<file path="src/rtl/hex_disp_pkg.sv">
// Shared types and constants for the hex display scheduler.
// Requester ids double as the disp_src encoding.
package hex_disp_pkg;

    typedef enum logic {
        IDLE = 1'b0,
        SHOW = 1'b1
    } disp_state_e;

    localparam logic SRC_UART = 1'b0;
    localparam logic SRC_PUF  = 1'b1;

    // 1 s at 50 MHz
    localparam int unsigned DWELL_CYCLES_DEFAULT = 50_000_000;

endpackage

</file>
<file path="src/rtl/hex_display_scheduler_dwell_timer.sv">
// Dwell down-counter: reloads on load, counts down while not held, parks at zero.
// done flags terminal count so the scheduler can close the dwell window.
module dwell_timer #(
    parameter int unsigned CNT_W = 26
) (
    input  logic             clk,
    input  logic             rst_n,
    input  logic             load,
    input  logic [CNT_W-1:0] load_val,
    input  logic             hold,
    output logic             done
);

    logic [CNT_W-1:0] cnt_q;

    always_ff @(posedge clk or negedge rst_n) begin
        if (!rst_n) begin
            cnt_q <= '0;
        end else if (load) begin
            cnt_q <= load_val;
        end else if (!hold && (cnt_q != '0)) begin
            cnt_q <= cnt_q - 1'b1;
        end
    end

    assign done = (cnt_q == '0);

endmodule

</file>
<file path="src/rtl/hex_display_scheduler.sv">
// Round-robin scheduler sharing the hex byte display between UART and PUF producers.
// Each accepted byte is held on hex_byte for DWELL_CYCLES unheld clocks.
//
// state | meaning
// IDLE  | waiting for a request; arbitration active, readies may assert
// SHOW  | byte on display, dwell timer running (frozen by hold)
module hex_display_scheduler
    import hex_disp_pkg::*;
#(
    parameter int unsigned DWELL_CYCLES = DWELL_CYCLES_DEFAULT
) (
    input  logic       clk,
    input  logic       rst_n,
    input  logic       req0_valid,
    input  logic [7:0] req0_byte,
    output logic       req0_ready,
    input  logic       req1_valid,
    input  logic [7:0] req1_byte,
    output logic       req1_ready,
    input  logic       hold,
    output logic [7:0] hex_byte,
    output logic       disp_active,
    output logic       disp_src
);

    localparam int unsigned CNT_W = $clog2(DWELL_CYCLES + 1);
    localparam logic [CNT_W-1:0] DWELL_RELOAD = CNT_W'(DWELL_CYCLES - 1);

    disp_state_e state_q, state_d;
    logic        last_grant_q, last_grant_d;
    logic [7:0]  hex_byte_q, hex_byte_d;
    logic        disp_active_q, disp_active_d;
    logic        disp_src_q, disp_src_d;
    logic        timer_load;
    logic        timer_done;

    dwell_timer #(
        .CNT_W (CNT_W)
    ) u_dwell_timer (
        .clk      (clk),
        .rst_n    (rst_n),
        .load     (timer_load),
        .load_val (DWELL_RELOAD),
        .hold     (hold),
        .done     (timer_done)
    );

    always_ff @(posedge clk or negedge rst_n) begin
        if (!rst_n) begin
            state_q       <= IDLE;
            last_grant_q  <= SRC_PUF;
            hex_byte_q    <= 8'h00;
            disp_active_q <= 1'b0;
            disp_src_q    <= SRC_UART;
        end else begin
            state_q       <= state_d;
            last_grant_q  <= last_grant_d;
            hex_byte_q    <= hex_byte_d;
            disp_active_q <= disp_active_d;
            disp_src_q    <= disp_src_d;
        end
    end

    always_comb begin
        state_d       = state_q;
        last_grant_d  = last_grant_q;
        hex_byte_d    = hex_byte_q;
        disp_active_d = disp_active_q;
        disp_src_d    = disp_src_q;
        timer_load    = 1'b0;
        req0_ready    = 1'b0;
        req1_ready    = 1'b0;

        unique case (state_q)
            IDLE: begin
                // On a tie the requester that did not win last time gets the slot.
                if (!hold) begin
                    if (req0_valid && (!req1_valid || (last_grant_q == SRC_PUF))) begin
                        req0_ready = 1'b1;
                    end else if (req1_valid) begin
                        req1_ready = 1'b1;
                    end
                end
                if (req0_ready || req1_ready) begin
                    state_d       = SHOW;
                    timer_load    = 1'b1;
                    disp_active_d = 1'b1;
                    hex_byte_d    = req1_ready ? req1_byte : req0_byte;
                    disp_src_d    = req1_ready ? SRC_PUF : SRC_UART;
                    last_grant_d  = req1_ready ? SRC_PUF : SRC_UART;
                end
            end
            SHOW: begin
                if (!hold && timer_done) begin
                    state_d       = IDLE;
                    disp_active_d = 1'b0;
                end
            end
            default: state_d = IDLE;
        endcase
    end

    assign hex_byte    = hex_byte_q;
    assign disp_active = disp_active_q;
    assign disp_src    = disp_src_q;

endmodule
</file>
<file path="config.mk">
export PLATFORM = asap7
export DESIGN_NAME = hex_display_scheduler
export DESIGN_NICKNAME = d
export VERILOG_FILES = /design/src/rtl/hex_disp_pkg.sv /design/src/rtl/hex_display_scheduler_dwell_timer.sv /design/src/rtl/hex_display_scheduler.sv
export SDC_FILE = /design/constraint.sdc
export NUM_CORES = 1
export LEC_CHECK = 0
export ABC_AREA = 1
export BUFFER_PORTS_ARGS = -buffer_cell BUFx2_ASAP7_75t_R
export CAP_MARGIN = 40
export CORE_ASPECT_RATIO = 1.2
export CORE_MARGIN = 1
export CORE_UTILIZATION = 58
export CORNER = TC
export DETAILED_ROUTE_END_ITERATION = 16
export PLACE_DENSITY = 0.81
export SLEW_MARGIN = 15
export SYNTH_ARGS = -nofsm -noshare
export SYNTH_HDL_FRONTEND = slang
export SYNTH_SLANG_ARGS = --single-unit
</file>
<file path="constraint.sdc">
# times in ps, capacitances in fF
create_clock -name clk -period 368 [get_ports clk]
set_clock_uncertainty 5 [all_clocks]
set_input_delay 36.8 -clock clk [delete_from_list [all_inputs] [get_ports clk]]
set_output_delay 36.8 -clock clk [all_outputs]
set_load 1 [all_outputs]
</file>
# Yosys cells after proc, flatten, opt, wreduce, memory -nomap -nowiden

Cells that the tools add are included.

Register bits after elaboration: 38
Logic and storage cells: 42

Bitwise gates (word level): 1
Reductions and logical operators: 12
Eq/ne operators: 2
Add/sub/neg operators: 1
Multiplexer cells: 20

Operator list:

| kind                  | number |
|---|---|
| $mux 26               | 2 |
| $logic_not 26->1      | 1 |
| $reduce_bool 26->1    | 1 |
| $sub 26x1->26 const B | 1 |
| $mux 1                | 15 |
| $mux 8                | 1 |
| $pmux 1 s2            | 2 |
| $reduce_and 2->1      | 2 |
| $logic_and 1x1->1     | 3 |
| $logic_not 1->1       | 2 |
| $logic_or 1x1->1      | 2 |
| $ne 2x1->1 const B    | 1 |
| $ne 2x2->1 const B    | 1 |
| $reduce_bool 2->1     | 1 |
| $not 1->1             | 1 |

# Longest topological paths before layout

Gate-level depths: netlist (run 1).

Word-level depth: 10
Gate-level depth with buffers: 9
Depth with buffers taken out: 8

# Modules after synthesis

From an unflattened synthesis (run 1), not the netlist that was laid out.

Cells, all modules: 396
Area total of the unflattened synthesis: 46.787 sq um

By module, submodules not included:

| module                | area an instance (sq um) | seq. area each (sq um) | times used | cells each |
|---|---|---|---|---|
| dwell_timer           | 33.709                   | 9.856                  | 1          | 289 |
| hex_display_scheduler | 13.078                   | 4.549                  | 1          | 107 |

# Worst setup path after synthesis (run 1)

Ideal clock, no wire load.

Path kind: register to register
Start point: register u_dwell_timer.cnt_q[0]
End point: register u_dwell_timer.cnt_q[10]
Cell stages (with the launch flop): 9
Path buffers: 1
Arrival time: 284.0 ps
Slack: 53.8 ps
Period minus slack after synthesis: 314.2 ps
Cell sequence: DFFASRHQNx1 > NAND2x2 > NOR2x2 > NAND2x2 > NOR2x2 > AOI21x1 > NOR2x2 > BUFx4f > OAI21x1

Word-level cells in the longest chain between the ends: 3
Elaborated cells between the ends (all ways): 6
Classes of those cells: add/sub: 1; mux: 2; reduce/logical: 3

RTL lines:

| element                                                    | line                                                                             | RTL |
|---|---|---|
| start: declaration                                         | hex_display_scheduler_dwell_timer.sv:14                                          | `logic [CNT_W-1:0] cnt_q;` |
| start signal: assignment                                   | hex_display_scheduler_dwell_timer.sv:20                                          | `cnt_q <= load_val;` |
| start signal: assignment                                   | hex_display_scheduler_dwell_timer.sv:22                                          | `cnt_q <= cnt_q - 1'b1;` |
| $sub 26x1->26 / $reduce_bool 26->1 (equally long branches) | hex_display_scheduler_dwell_timer.sv:22, hex_display_scheduler_dwell_timer.sv:21 |  |
| $mux 26 / $logic_and 1x1->1 (equally long branches)        | hex_display_scheduler_dwell_timer.sv:21                                          | `end else if (!hold && (cnt_q != '0)) begin` |
| $mux 26 / $reduce_bool 2->1 (equally long branches)        | --                                                                               |  |

Several ways; a longest one is shown, not always the timed one. The select of a mux whose other input is x is not followed.
A chain may end at the register's enable or synchronous reset.

# Worst setup path in the final report (run 1)

Start point: register u_dwell_timer.cnt_q[2]
End point: register u_dwell_timer.cnt_q[21]

The elaborated chain is that of the path after synthesis.

==> flow_metrics.py, run 1 <==
metrics = {
    "floorplan": {
        "design.core.area_sq_um": 62.99,
        "die_w_um": 9.337,
        "die_y_um": 10.80,
        "die_area_sq_um": 100.9,
        "initial_utilization": 0.5949,
        "rows": 32,
        "io_pins": 33,
    },
    "global_routing": {
        "grt_overflow_total": 0,
        "grt_usage": 0.08575,
        "grt_max_degree": 39,
        "grt_pass1_vias": 2580,
        "grt_pass1_wl_mm": 1.114,
    },
    "logic_synthesis": {
        "yosysTopAreaCell": "DFFASRHQNx1",
        "synth.cell_area_sq_um": 37.47,
        "syn_avg_cell_area_sq_um": 0.1275,
        "yosysMostFrequentCell": "NAND2x1",
        "yosysWarnings": 1,
        "ys_types": 20,
        "ys_ff_latch": 38,
        "syn_inst": 294,
        "async_flop_share": 1.000,
        "synth_common_cells": "NAND2x1, DFFASRHQNx1, AOI21x1, INVx1, NOR2x1",
        "synth_flop_cell": "DFFASRHQNx1",
        "synth.area.top_cells": "DFFASRHQNx1, NAND2x1, AOI21x1",
        "seq_area_frac_synth": 0.3844,
        "synth_top_area_share": 0.3844,
    },
    "clock_network": {
        "postCtsSetupBuffers": 0,
        "clockRootBuffer": "BUFx2",
        "htree_levels": 2,
        "clk_latency_ps": 55,
        "cts_tree": "done",
        "numCtsBuffers": 5,
        "cts_buffer_depth": 2,
        "cts.sinks": 38,
        "post_cts_resized": 0,
        "clk_pin_slew_ps": 36,
    },
    "route": {
        "wl_m4_um": 60,
        "vias_per_cell": 6.016,
        "highest_layer": "M5",
        "routedWlPerCell_um": 1.467,
        "ant_nets": 0,
        "firstDrtPassIters": 4,
        "wl_m3_um": 332,
        "wirelength_um": 644,
        "drtIter0Drc": 79,
        "wl_m2_um": 237,
        "vias": 2641,
        "drc": 0,
    },
    "sta": {
        "relSlewSlack": 0.4587,
        "slew_viol_final": 0,
        "tightest_slew_ps": 173.2,
        "setup_viol": 0,
        "rsz0062_at_grt": "no",
        "clock.fmax_mhz": 3013,
        "hold_violations": 0,
        "period_share": 0.9018,
        "tns_ps": 0,
        "period_needed_ps": 331.9,
    },
    "setup_path": {
        "r2r_start": "u_dwell_timer.cnt_q[2]$_DFFE_PN0P_",
        "critPathLaunchType": "register",
        "required_ps": 414,
        "worst_path_largest_cell_delay_ps": 75,
        "arrival_ps": 378,
        "ff2ff_setup_slack_ps": 36,
        "path_class": "register to register",
        "r2r_cells": 9,
        "worst_r2r_endpoint": "u_dwell_timer.cnt_q[21]$_DFFE_PN0P_",
        "cp_cell_sequence": "NAND2x1 -> NOR2x2 -> NAND2x2 -> NOR2x2 -> AOI21x1 -> BUFx3 -> INVx1 -> OAI21x1 -> NAND2x1",
        "cp_slowest_cell": "DFFASRHQNx1",
        "crit_fanout": 8,
        "end_kind": "register",
    },
    "placed_design": {
        "io_buffers": 32,
        "dp_hpwl_um": 501.5,
        "gp_congestion": 0.5448,
    },
    "layout": {
        "diodes": 0,
        "area_growth_pct": 18.13,
        "drive_gt1_frac": 0.1973,
        "final_util": 0.7028,
        "fillers": 332,
        "multi_input_area_sq_um": 20.47,
        "final_nets": 395,
        "ff_latch_area_sq_um": 14.41,
    },
    "outcome": {
        "status": "finished clean",
    },
    "pwr": {
        "power_mw": 0.3933,
        "p_leak_nw": 32.27,
        "ir_drop_uv": 1897,
        "power_density_nw_per_um2": 8885,
    },
    "run": {
        "cap_violations": 0,
    },
    "worst_hold_path": {
        "hp-class": "primary input to async pin",
    },
}
## report_power, final
group | switching (mW) | internal [mW]
clock network | 0.0428 | 0.0189
registers | 0.0225 | 0.154
logic | 0.0909 | 0.0641
total | 0.156 | 0.237
## layout by cell type (no fill, tap or decap)
cell type,n
AND2x2,12
AND3x1,7
AND4x1,11
AO21x1,20
AOI21x1,37
BUFx2,46
BUFx3,6
BUFx6f,1
DFFASRHQNx1,38
INVx1,37
INVx2,1
INVx3,1
INVx4,1
NAND2x1,56
NAND2x2,2
NAND3x1,4
NOR2x1,33
NOR2x2,3
OAI21x1,19
OR3x1,1
TIEHIx1,38
XOR2x2,1
## registers in the layout, summed over array words and instances (netlist names)
name,cells
state_q,1
disp_active,1
disp_src,1
u_dwell_timer.cnt_q,26
last_grant_q,1
hex_byte,8
## worst max-delay path by stage
| stage | depth (start not counted) | endpoint | startpoint | slack, ps |
|---|---|---|---|---|
| 5_1_grt | 9 | u_dwell_timer.cnt_q[21]$_DFFE_PN0P_ | u_dwell_timer.cnt_q[3]$_DFFE_PN0P_ | 18 |
| 3_5_place_dp | 9 | u_dwell_timer.cnt_q[21]$_DFFE_PN0P_ | u_dwell_timer.cnt_q[2]$_DFFE_PN0P_ | 42 |
| 3_3_place_gp | 9 | u_dwell_timer.cnt_q[21]$_DFFE_PN0P_ | u_dwell_timer.cnt_q[2]$_DFFE_PN0P_ | 47 |
| 6_report | 9 | u_dwell_timer.cnt_q[21]$_DFFE_PN0P_ | u_dwell_timer.cnt_q[2]$_DFFE_PN0P_ | 36 |
| 4_1_cts | 9 | u_dwell_timer.cnt_q[11]$_DFFE_PN0P_ | u_dwell_timer.cnt_q[3]$_DFFE_PN0P_ | 36 |
| 2_1_floorplan | 8 | u_dwell_timer.cnt_q[10]$_DFFE_PN0P_ | u_dwell_timer.cnt_q[0]$_DFFE_PN0P_ | 54 |
## stage by stage
stage	cell area, sq um	setup slack [ps]	hold WS, ps	cells
2_1_floorplan	39.09	53.82	5.132	331
3_3_place_gp	43.08	46.71	52.30	423
5_1_grt	44.26	18.02	2.801	439
6_report	44.26	36.14	2.092	439
4_1_cts	44.26	36.01	3.271	439
3_5_place_dp	43.08	42.04	55.56	423
## cells by family (layout without fill, tap and decap cells)
family | count (synthesis) | in the layout | share of synthesized area
AO/OA/AOI/OAI | 76 | 76 | 0.2210
flip-flops | 38 | 38 | 0.3844
other | 1 | 38 | 0.001167
AND/OR/NAND/NOR | 129 | 129 | 0.3210
XOR/XNOR | 1 | 1 | 0.004280
buffers and inverters | 49 | 93 | 0.06809
## critical path: cells and delay by family (launching register included)
| kind | cells | cell delay [ps] |
|---|---|---|
| buffers and inverters | 2 | 71 |
| DFF | 1 | 75 |
| AOI/OAI and AO/OA | 2 | 57 |
| and+or+nand+nor | 5 | 117 |
## repair_timing
action / in CTS / in global routing
endpoints found under the hold margin: 8 / 0
endpoints found under the setup margin: 0 / 0
hold buffers: 8 / 0
## routing by layer
metal / vias up / GRT usage
M3: 126 / 0.1821
M2: 1434 / 0.1849
M5: 0 / 0.01819
M6: 0 / 0
M4: 18 / 0.03240
M1: 1063 / -
M7: - / 0
## area by class of cell
class,instances,area share
tie,38,0.03755
multi-input combinational,206,0.4624
clock inverter,2,0.003623
sequential,38,0.3254
inverter,38,0.03788
timing repair buffer,47,0.08103
tap,64,0.04216
clock buffer,6,0.009881
Power figures use the tool's default switching activity.
==> run 2, diff against run 1 <==
--- a/config.mk
+++ b/config.mk
@@ -10,10 +10,10 @@
 export CAP_MARGIN = 40
 export CORE_ASPECT_RATIO = 1.2
 export CORE_MARGIN = 1
-export CORE_UTILIZATION = 58
+export CORE_UTILIZATION = 45
 export CORNER = TC
 export DETAILED_ROUTE_END_ITERATION = 16
-export PLACE_DENSITY = 0.81
+export PLACE_DENSITY = 0.68
 export SLEW_MARGIN = 15
 export SYNTH_ARGS = -nofsm -noshare
 export SYNTH_HDL_FRONTEND = slang
==> constraint.sdc (replaced) <==
# times in ps, capacitances in fF
create_clock -name clk -period 280 [get_ports clk]
set_clock_uncertainty 5 [all_clocks]
set_input_delay 28 -clock clk [delete_from_list [all_inputs] [get_ports clk]]
set_output_delay 28 -clock clk [all_outputs]
set_load 1 [all_outputs]
==> run 2 against run 1 <==
  * Utilization down 8.2 points
  * Count of clock-buffer cells in the layout rose by 2
  * Total power is 48% higher
  * Hold slack better by 4.1 ps
  * First-iteration DRC count down 67%
  * Setup slack worse by 31 ps
  * Clock power increased by 73%
  * Sequential share of layout area shrank 3.7 points
  * Largest power group is now combinational logic
==> flow_metrics.py, run 2 (synthesis results as in run 1) <==
metrics = {
    "pwr": {
        "intPower_mw": 0.3716,
        "ir_drop_uv": 2576,
        "seq_power_share": 0.391,
        "p_leak_nw": 41.82,
        "pwr-share-comb": 0.426,
        "power_density_nw_per_um2": 11700,
        "switching_share": 0.3632,
        "p_sw_mw": 0.2120,
        "power_mw": 0.5836,
        "p_clk_frac": 0.183,
    },
    "setup_path": {
        "end_kind": "output pin",
        "critPathBufInv": 3,
        "required_ps": 247,
        "crit_end": "req1_ready",
        "path_class": "register to output pin",
        "worst_r2r_endpoint": "hex_byte[1]$_DFFE_PN0P_",
        "crit_start": "last_grant_q$_DFFE_PN1P_",
        "cp_cell_sequence": "AO21x1 -> BUFx6f -> INVx2 -> OR3x1 -> NOR2x1 -> BUFx3",
        "r2r_start": "last_grant_q$_DFFE_PN1P_",
        "worst_path_largest_cell_delay_ps": 69,
        "arrival_ps": 242,
        "r2r_cells": 6,
        "critPathTopFamily": "flip-flops",
        "critPathLaunchType": "register",
        "crit_fanout": 2,
        "cp_slowest_cell": "DFFASRHQNx1",
        "ff2ff_setup_slack_ps": 6,
        "worst-path-stages": 6,
    },
    "layout": {
        "final_nets": 450,
        "diodes": 0,
        "largest_register": "u_dwell_timer.cnt_q",
        "fillers": 437,
        "largest_reg_flops": 26,
        "multi_input_area_sq_um": 20.47,
        "area_growth_pct": 33.11,
        "drive_gt1_frac": 0.3047,
        "mostFrequentLayoutCells": "NAND2x1, BUFx2, BUFx3",
        "mostFrequentLayoutCell": "NAND2x1",
        "ff_latch_area_sq_um": 14.41,
    },
    "route": {
        "firstDrtPassIters": 4,
        "wl_m2_um": 266,
        "wirelength_um": 730,
        "routedWlPerCell_um": 1.454,
        "vias": 2865,
        "ant_nets": 0,
        "drc": 0,
        "wl_m4_um": 57,
        "vias_per_cell": 5.707,
        "wl_m3_um": 393,
        "drtIter0Drc": 26,
    },
    "sta": {
        "relSlewSlack": 0.4548,
        "hold_violations": 0,
        "clock.fmax_mhz": 3639,
        "setup_viol": 0,
        "period_share": 0.9815,
        "slew_viol_final": 0,
        "period_needed_ps": 274.8,
        "hold-worst-slack_ps": 6.233,
        "rsz0062_at_grt": "yes",
        "tightest_slew_ps": 174.5,
        "tns_ps": 0,
    },
    "floorplan": {
        "rows": 36,
        "io_pins": 33,
        "die_area_sq_um": 123.9,
        "design.core.area_sq_um": 80.31,
        "initial_utilization": 0.4666,
        "die_w_um": 10.33,
        "die_y_um": 12.00,
    },
    "worst_hold_path": {
        "hp-class": "primary input to async pin",
    },
    "placed_design": {
        "dp_hpwl_um": 564.5,
        "gp_congestion": 0.5633,
        "io_buffers": 32,
    },
    "clock_network": {
        "clockRootBuffer": "BUFx2",
        "numCtsBuffers": 5,
        "htree_levels": 2,
        "cts_buffer_depth": 2,
        "clk_latency_ps": 54,
        "clk_pin_slew_ps": 34,
        "cts.sinks": 38,
        "cts_tree": "done",
    },
    "global_routing": {
        "grt_max_degree": 39,
        "grt_pass1_wl_mm": 1.206,
        "grt_pass1_vias": 2747,
        "grt_usage": 0.07378,
        "grt_overflow_total": 0,
    },
    "outcome": {
        "status": "finished clean",
    },
    "run": {
        "cap_violations": 0,
    },
}
-- run 2: cell count changes in the layout (fill, tap and decap cells not counted), sizes merged --
cell	delta
BUF	+57
INV	-2
-- run 2: what timing repair did --
| action | 4_1_cts | 5_1_grt |
|---|---|---|
| cloned | 0 | 2 |
| setup buffers | 4 | 4 |
| hold endpoints to repair | 23 | 0 |
| pin swaps | 1 | 4 |
| endpoints found under the setup margin | 2 | 34 |
| resized for setup | 1 | 9 |
| hold buffers | 18 | 0 |
-- run 2: per-layer routing --
metal  track usage  share of wire
M7               0              0
M3          0.1606           0.54
M5         0.01819          0.016
M4         0.02466          0.078
M6               0              0
M2          0.1534           0.36
-- run 2: layout make-up --
cell class | instances | share of cell area
multi-input combinational | 206 | 0.4104
inverter | 38 | 0.03420
tap | 72 | 0.04209
clock buffer | 8 | 0.01783
sequential | 38 | 0.2888
tie | 38 | 0.03332
timing repair buffer | 102 | 0.1733
-- run 2: power by group through the flow --
stage | logic, mW | clock network (mW) | registers (mW)
floorplan | 0.157 | 0 | 0.236
global placement | 0.229 | 0 | 0.233
detailed placement | 0.231 | 0 | 0.234
CTS | 0.242 | 0.108 | 0.229
global route | 0.263 | 0.111 | 0.231
finish | 0.249 | 0.107 | 0.228
-- run 2: worst min path at each step --
stage | cells after the start | endpoint | slack (ps)
after floorplan | 0 | last_grant_q$_DFFE_PN1P_ | -4
after global placement | 3 | hex_byte[0]$_DFFE_PN0P_ | 49
after detailed placement | 3 | hex_byte[5]$_DFFE_PN0P_ | 49
after CTS | 5 | hex_byte[3]$_DFFE_PN0P_ | 11
after global routing | 2 | u_dwell_timer.cnt_q[24]$_DFFE_PN0P_ | 9
final | 2 | u_dwell_timer.cnt_q[24]$_DFFE_PN0P_ | 6
-- run 2: per-stage QoR --
step | cell area [sq um] | worst slack (ps) | cells | utilization
CTS | 49.16 | 1.680 | 496 | 0.6122
global placement | 46.55 | 5.108 | 466 | 0.5797
detailed placement | 46.55 | 2.384 | 466 | 0.5797
finish | 49.88 | 5.173 | 502 | 0.6211
global route | 49.88 | -3.044 | 502 | 0.6211
floorplan | 39.15 | -21.93 | 331 | -
==> run 3, diff against run 2 <==
--- a/config.mk
+++ b/config.mk
@@ -13,7 +13,7 @@
 export CORE_UTILIZATION = 45
 export CORNER = TC
 export DETAILED_ROUTE_END_ITERATION = 16
-export PLACE_DENSITY = 0.68
+export PLACE_DENSITY = 0.7
 export SLEW_MARGIN = 15
 export SYNTH_ARGS = -nofsm -noshare
 export SYNTH_HDL_FRONTEND = slang
==> run 3 against run 2 <==
  * Utilization is 1.2 points higher
  * Sequential cell count stayed put
  * Combinational power is 5% higher
  * Wire length is 2.7% higher
  * Sequential share of layout area is 0.55 points lower
  * Global-route usage is 0.33 points higher
  * Critical path type is now register to register
  * Critical endpoint is now u_dwell_timer.cnt_q[20]$_DFFE_PN0P_
  * Highest routed layer unchanged
==> flow_metrics.py, run 3 (synthesis results as in run 1) <==
metrics = {
    "sta": {
        "setup_viol": 0,
        "period_share": 0.9944,
        "slew_viol_final": 0,
        "hold_violations": 0,
        "clock.fmax_mhz": 3591,
        "period_needed_ps": 278.4,
        "rsz0062_at_grt": "yes",
        "tns_ps": 0,
        "relSlewSlack": 0.4455,
        "tightest_slew_ps": 177.4,
    },
    "layout": {
        "final_nets": 460,
        "drive_gt1_frac": 0.3205,
        "final_util": 0.6331,
        "largest_reg_flops": 26,
        "diodes": 0,
        "area_growth_pct": 35.68,
        "mostFrequentLayoutCells": "NAND2x1, BUFx2, BUFx3",
        "largest_register": "u_dwell_timer.cnt_q",
    },
    "floorplan": {
        "design.core.area_sq_um": 80.31,
        "die_y_um": 12.00,
        "io_pins": 33,
        "die_w_um": 10.33,
        "die_area_sq_um": 123.9,
        "initial_utilization": 0.4666,
        "rows": 36,
    },
    "pwr": {
        "p_leak_nw": 43.73,
        "ir_drop_uv": 2505,
        "power_mw": 0.5944,
        "power_density_nw_per_um2": 11690,
    },
    "run": {
        "cap_violations": 0,
    },
    "clock_network": {
        "clockRootBuffer": "BUFx2",
        "numCtsBuffers": 5,
        "clk_pin_slew_ps": 35,
        "clk_latency_ps": 53,
        "cts.sinks": 38,
        "htree_levels": 2,
        "cts_buffer_depth": 2,
        "cts_tree": "done",
    },
    "setup_path": {
        "crit_fanout": 11,
        "cp_cell_sequence": "NAND2x1 -> NOR2x1 -> NAND2x1 -> NOR2x2 -> AOI21x1 -> BUFx6f -> BUFx6f -> AOI21x1 -> NAND2x1",
        "critPathLaunchType": "register",
        "required_ps": 310,
        "cp_common_cell": "NAND2x1",
        "cp_slowest_cell": "DFFASRHQNx1",
        "worst_path_largest_cell_delay_ps": 70,
        "path_class": "register to register",
        "end_kind": "register",
        "arrival_ps": 309,
    },
    "placed_design": {
        "io_buffers": 32,
        "gp_congestion": 0.5459,
        "dp_hpwl_um": 563.6,
    },
    "global_routing": {
        "grt_pass1_wl_mm": 1.278,
        "grt_usage": 0.07704,
        "grt_pass1_vias": 2875,
        "grt_max_degree": 39,
        "grt_overflow_total": 0,
    },
    "route": {
        "vias_per_cell": 5.727,
        "ant_nets": 0,
        "routedWlPerCell_um": 1.465,
        "vias": 2932,
        "drc": 0,
        "wirelength_um": 750,
        "firstDrtPassIters": 4,
        "drtIter0Drc": 59,
    },
    "outcome": {
        "status": "finished clean",
    },
    "worst_hold_path": {
        "hp-class": "primary input to async pin",
    },
}
-- run 3: report_power, final --
| group | internal (mW) | total (mW) | switching, mW |
|---|---|---|---|
| registers | 0.203 | 0.227 | 0.0235 |
| logic | 0.123 | 0.262 | 0.139 |
| clock network | 0.0539 | 0.106 | 0.0521 |
| total | 0.380 | 0.594 | 0.214 |
-- run 3: layout make-up --
cell class	instances	area, sq um
fillers	442	29.47
multi-input cells	206	20.47
flip-flops and latches	38	14.41
repair buffers	112	9.608
well taps	72	2.100
inverters	38	1.706
tie cells	38	1.662
clock buffers	8	0.8894
-- run 3: layer usage --
metal / vias to the layer above / share of wire / wire length [um] / global-route usage
M4: 12 / 0.087 / 65 / 0.02530
M7: - / 0 / 0 / 0
M6: 0 / 0 / 0 / 0
M5: 0 / 0.013 / 10 / 0.01554
M3: 135 / 0.54 / 405 / 0.1718
M2: 1592 / 0.36 / 267 / 0.1586
M1: 1193 / - / - / -
-- run 3: critical path, delay by kind of cell (launching register included) --
family,cells,cell delay [ps]
and+or+nand+nor,5,101
DFF,1,70
buffers and inverters,2,47
AOI/OAI and AO/OA,2,32
-- run 3: path summary, 6_finish.rpt --
path | slack (ps) | start | end | cells past startpoint
max | 2 | u_dwell_timer.cnt_q[13]$_DFFE_PN0P_ | u_dwell_timer.cnt_q[20]$_DFFE_PN0P_ | 9
min | 9 | rst_n | disp_src$_DFFE_PN0P_ | 2
max reg2reg | 2 | u_dwell_timer.cnt_q[13]$_DFFE_PN0P_ | u_dwell_timer.cnt_q[20]$_DFFE_PN0P_ | 9
min reg2reg | 52 | u_dwell_timer.cnt_q[25]$_DFFE_PN0P_ | u_dwell_timer.cnt_q[25]$_DFFE_PN0P_ | 1
max in group asynchronous | 189 | rst_n | last_grant_q$_DFFE_PN1P_ | 2
min in group clk | 14 | req1_byte[0] | hex_byte[0]$_DFFE_PN0P_ | 5
-- run 3: timing repair --
item,in CTS,in global routing
pin swaps,2,8
hold buffers,20,0
setup endpoints to repair,22,25
setup buffers,4,8
gates resized for setup,5,3
cloned,1,0
endpoints found under the hold margin,24,0
-- run 3: per-stage QoR --
stage / worst slack, ps / cells / instance area (sq um) / hold slack, ps
CTS: -5.285 / 504 / 50.08 / 10.94
global placement: -1.259 / 471 / 47.05 / 49.32
finish: 1.555 / 512 / 50.84 / 9.276
global route: -5.081 / 512 / 50.84 / 11.45
detailed placement: -6.181 / 471 / 47.05 / 49.44
floorplan: -21.93 / 331 / 39.15 / -3.668
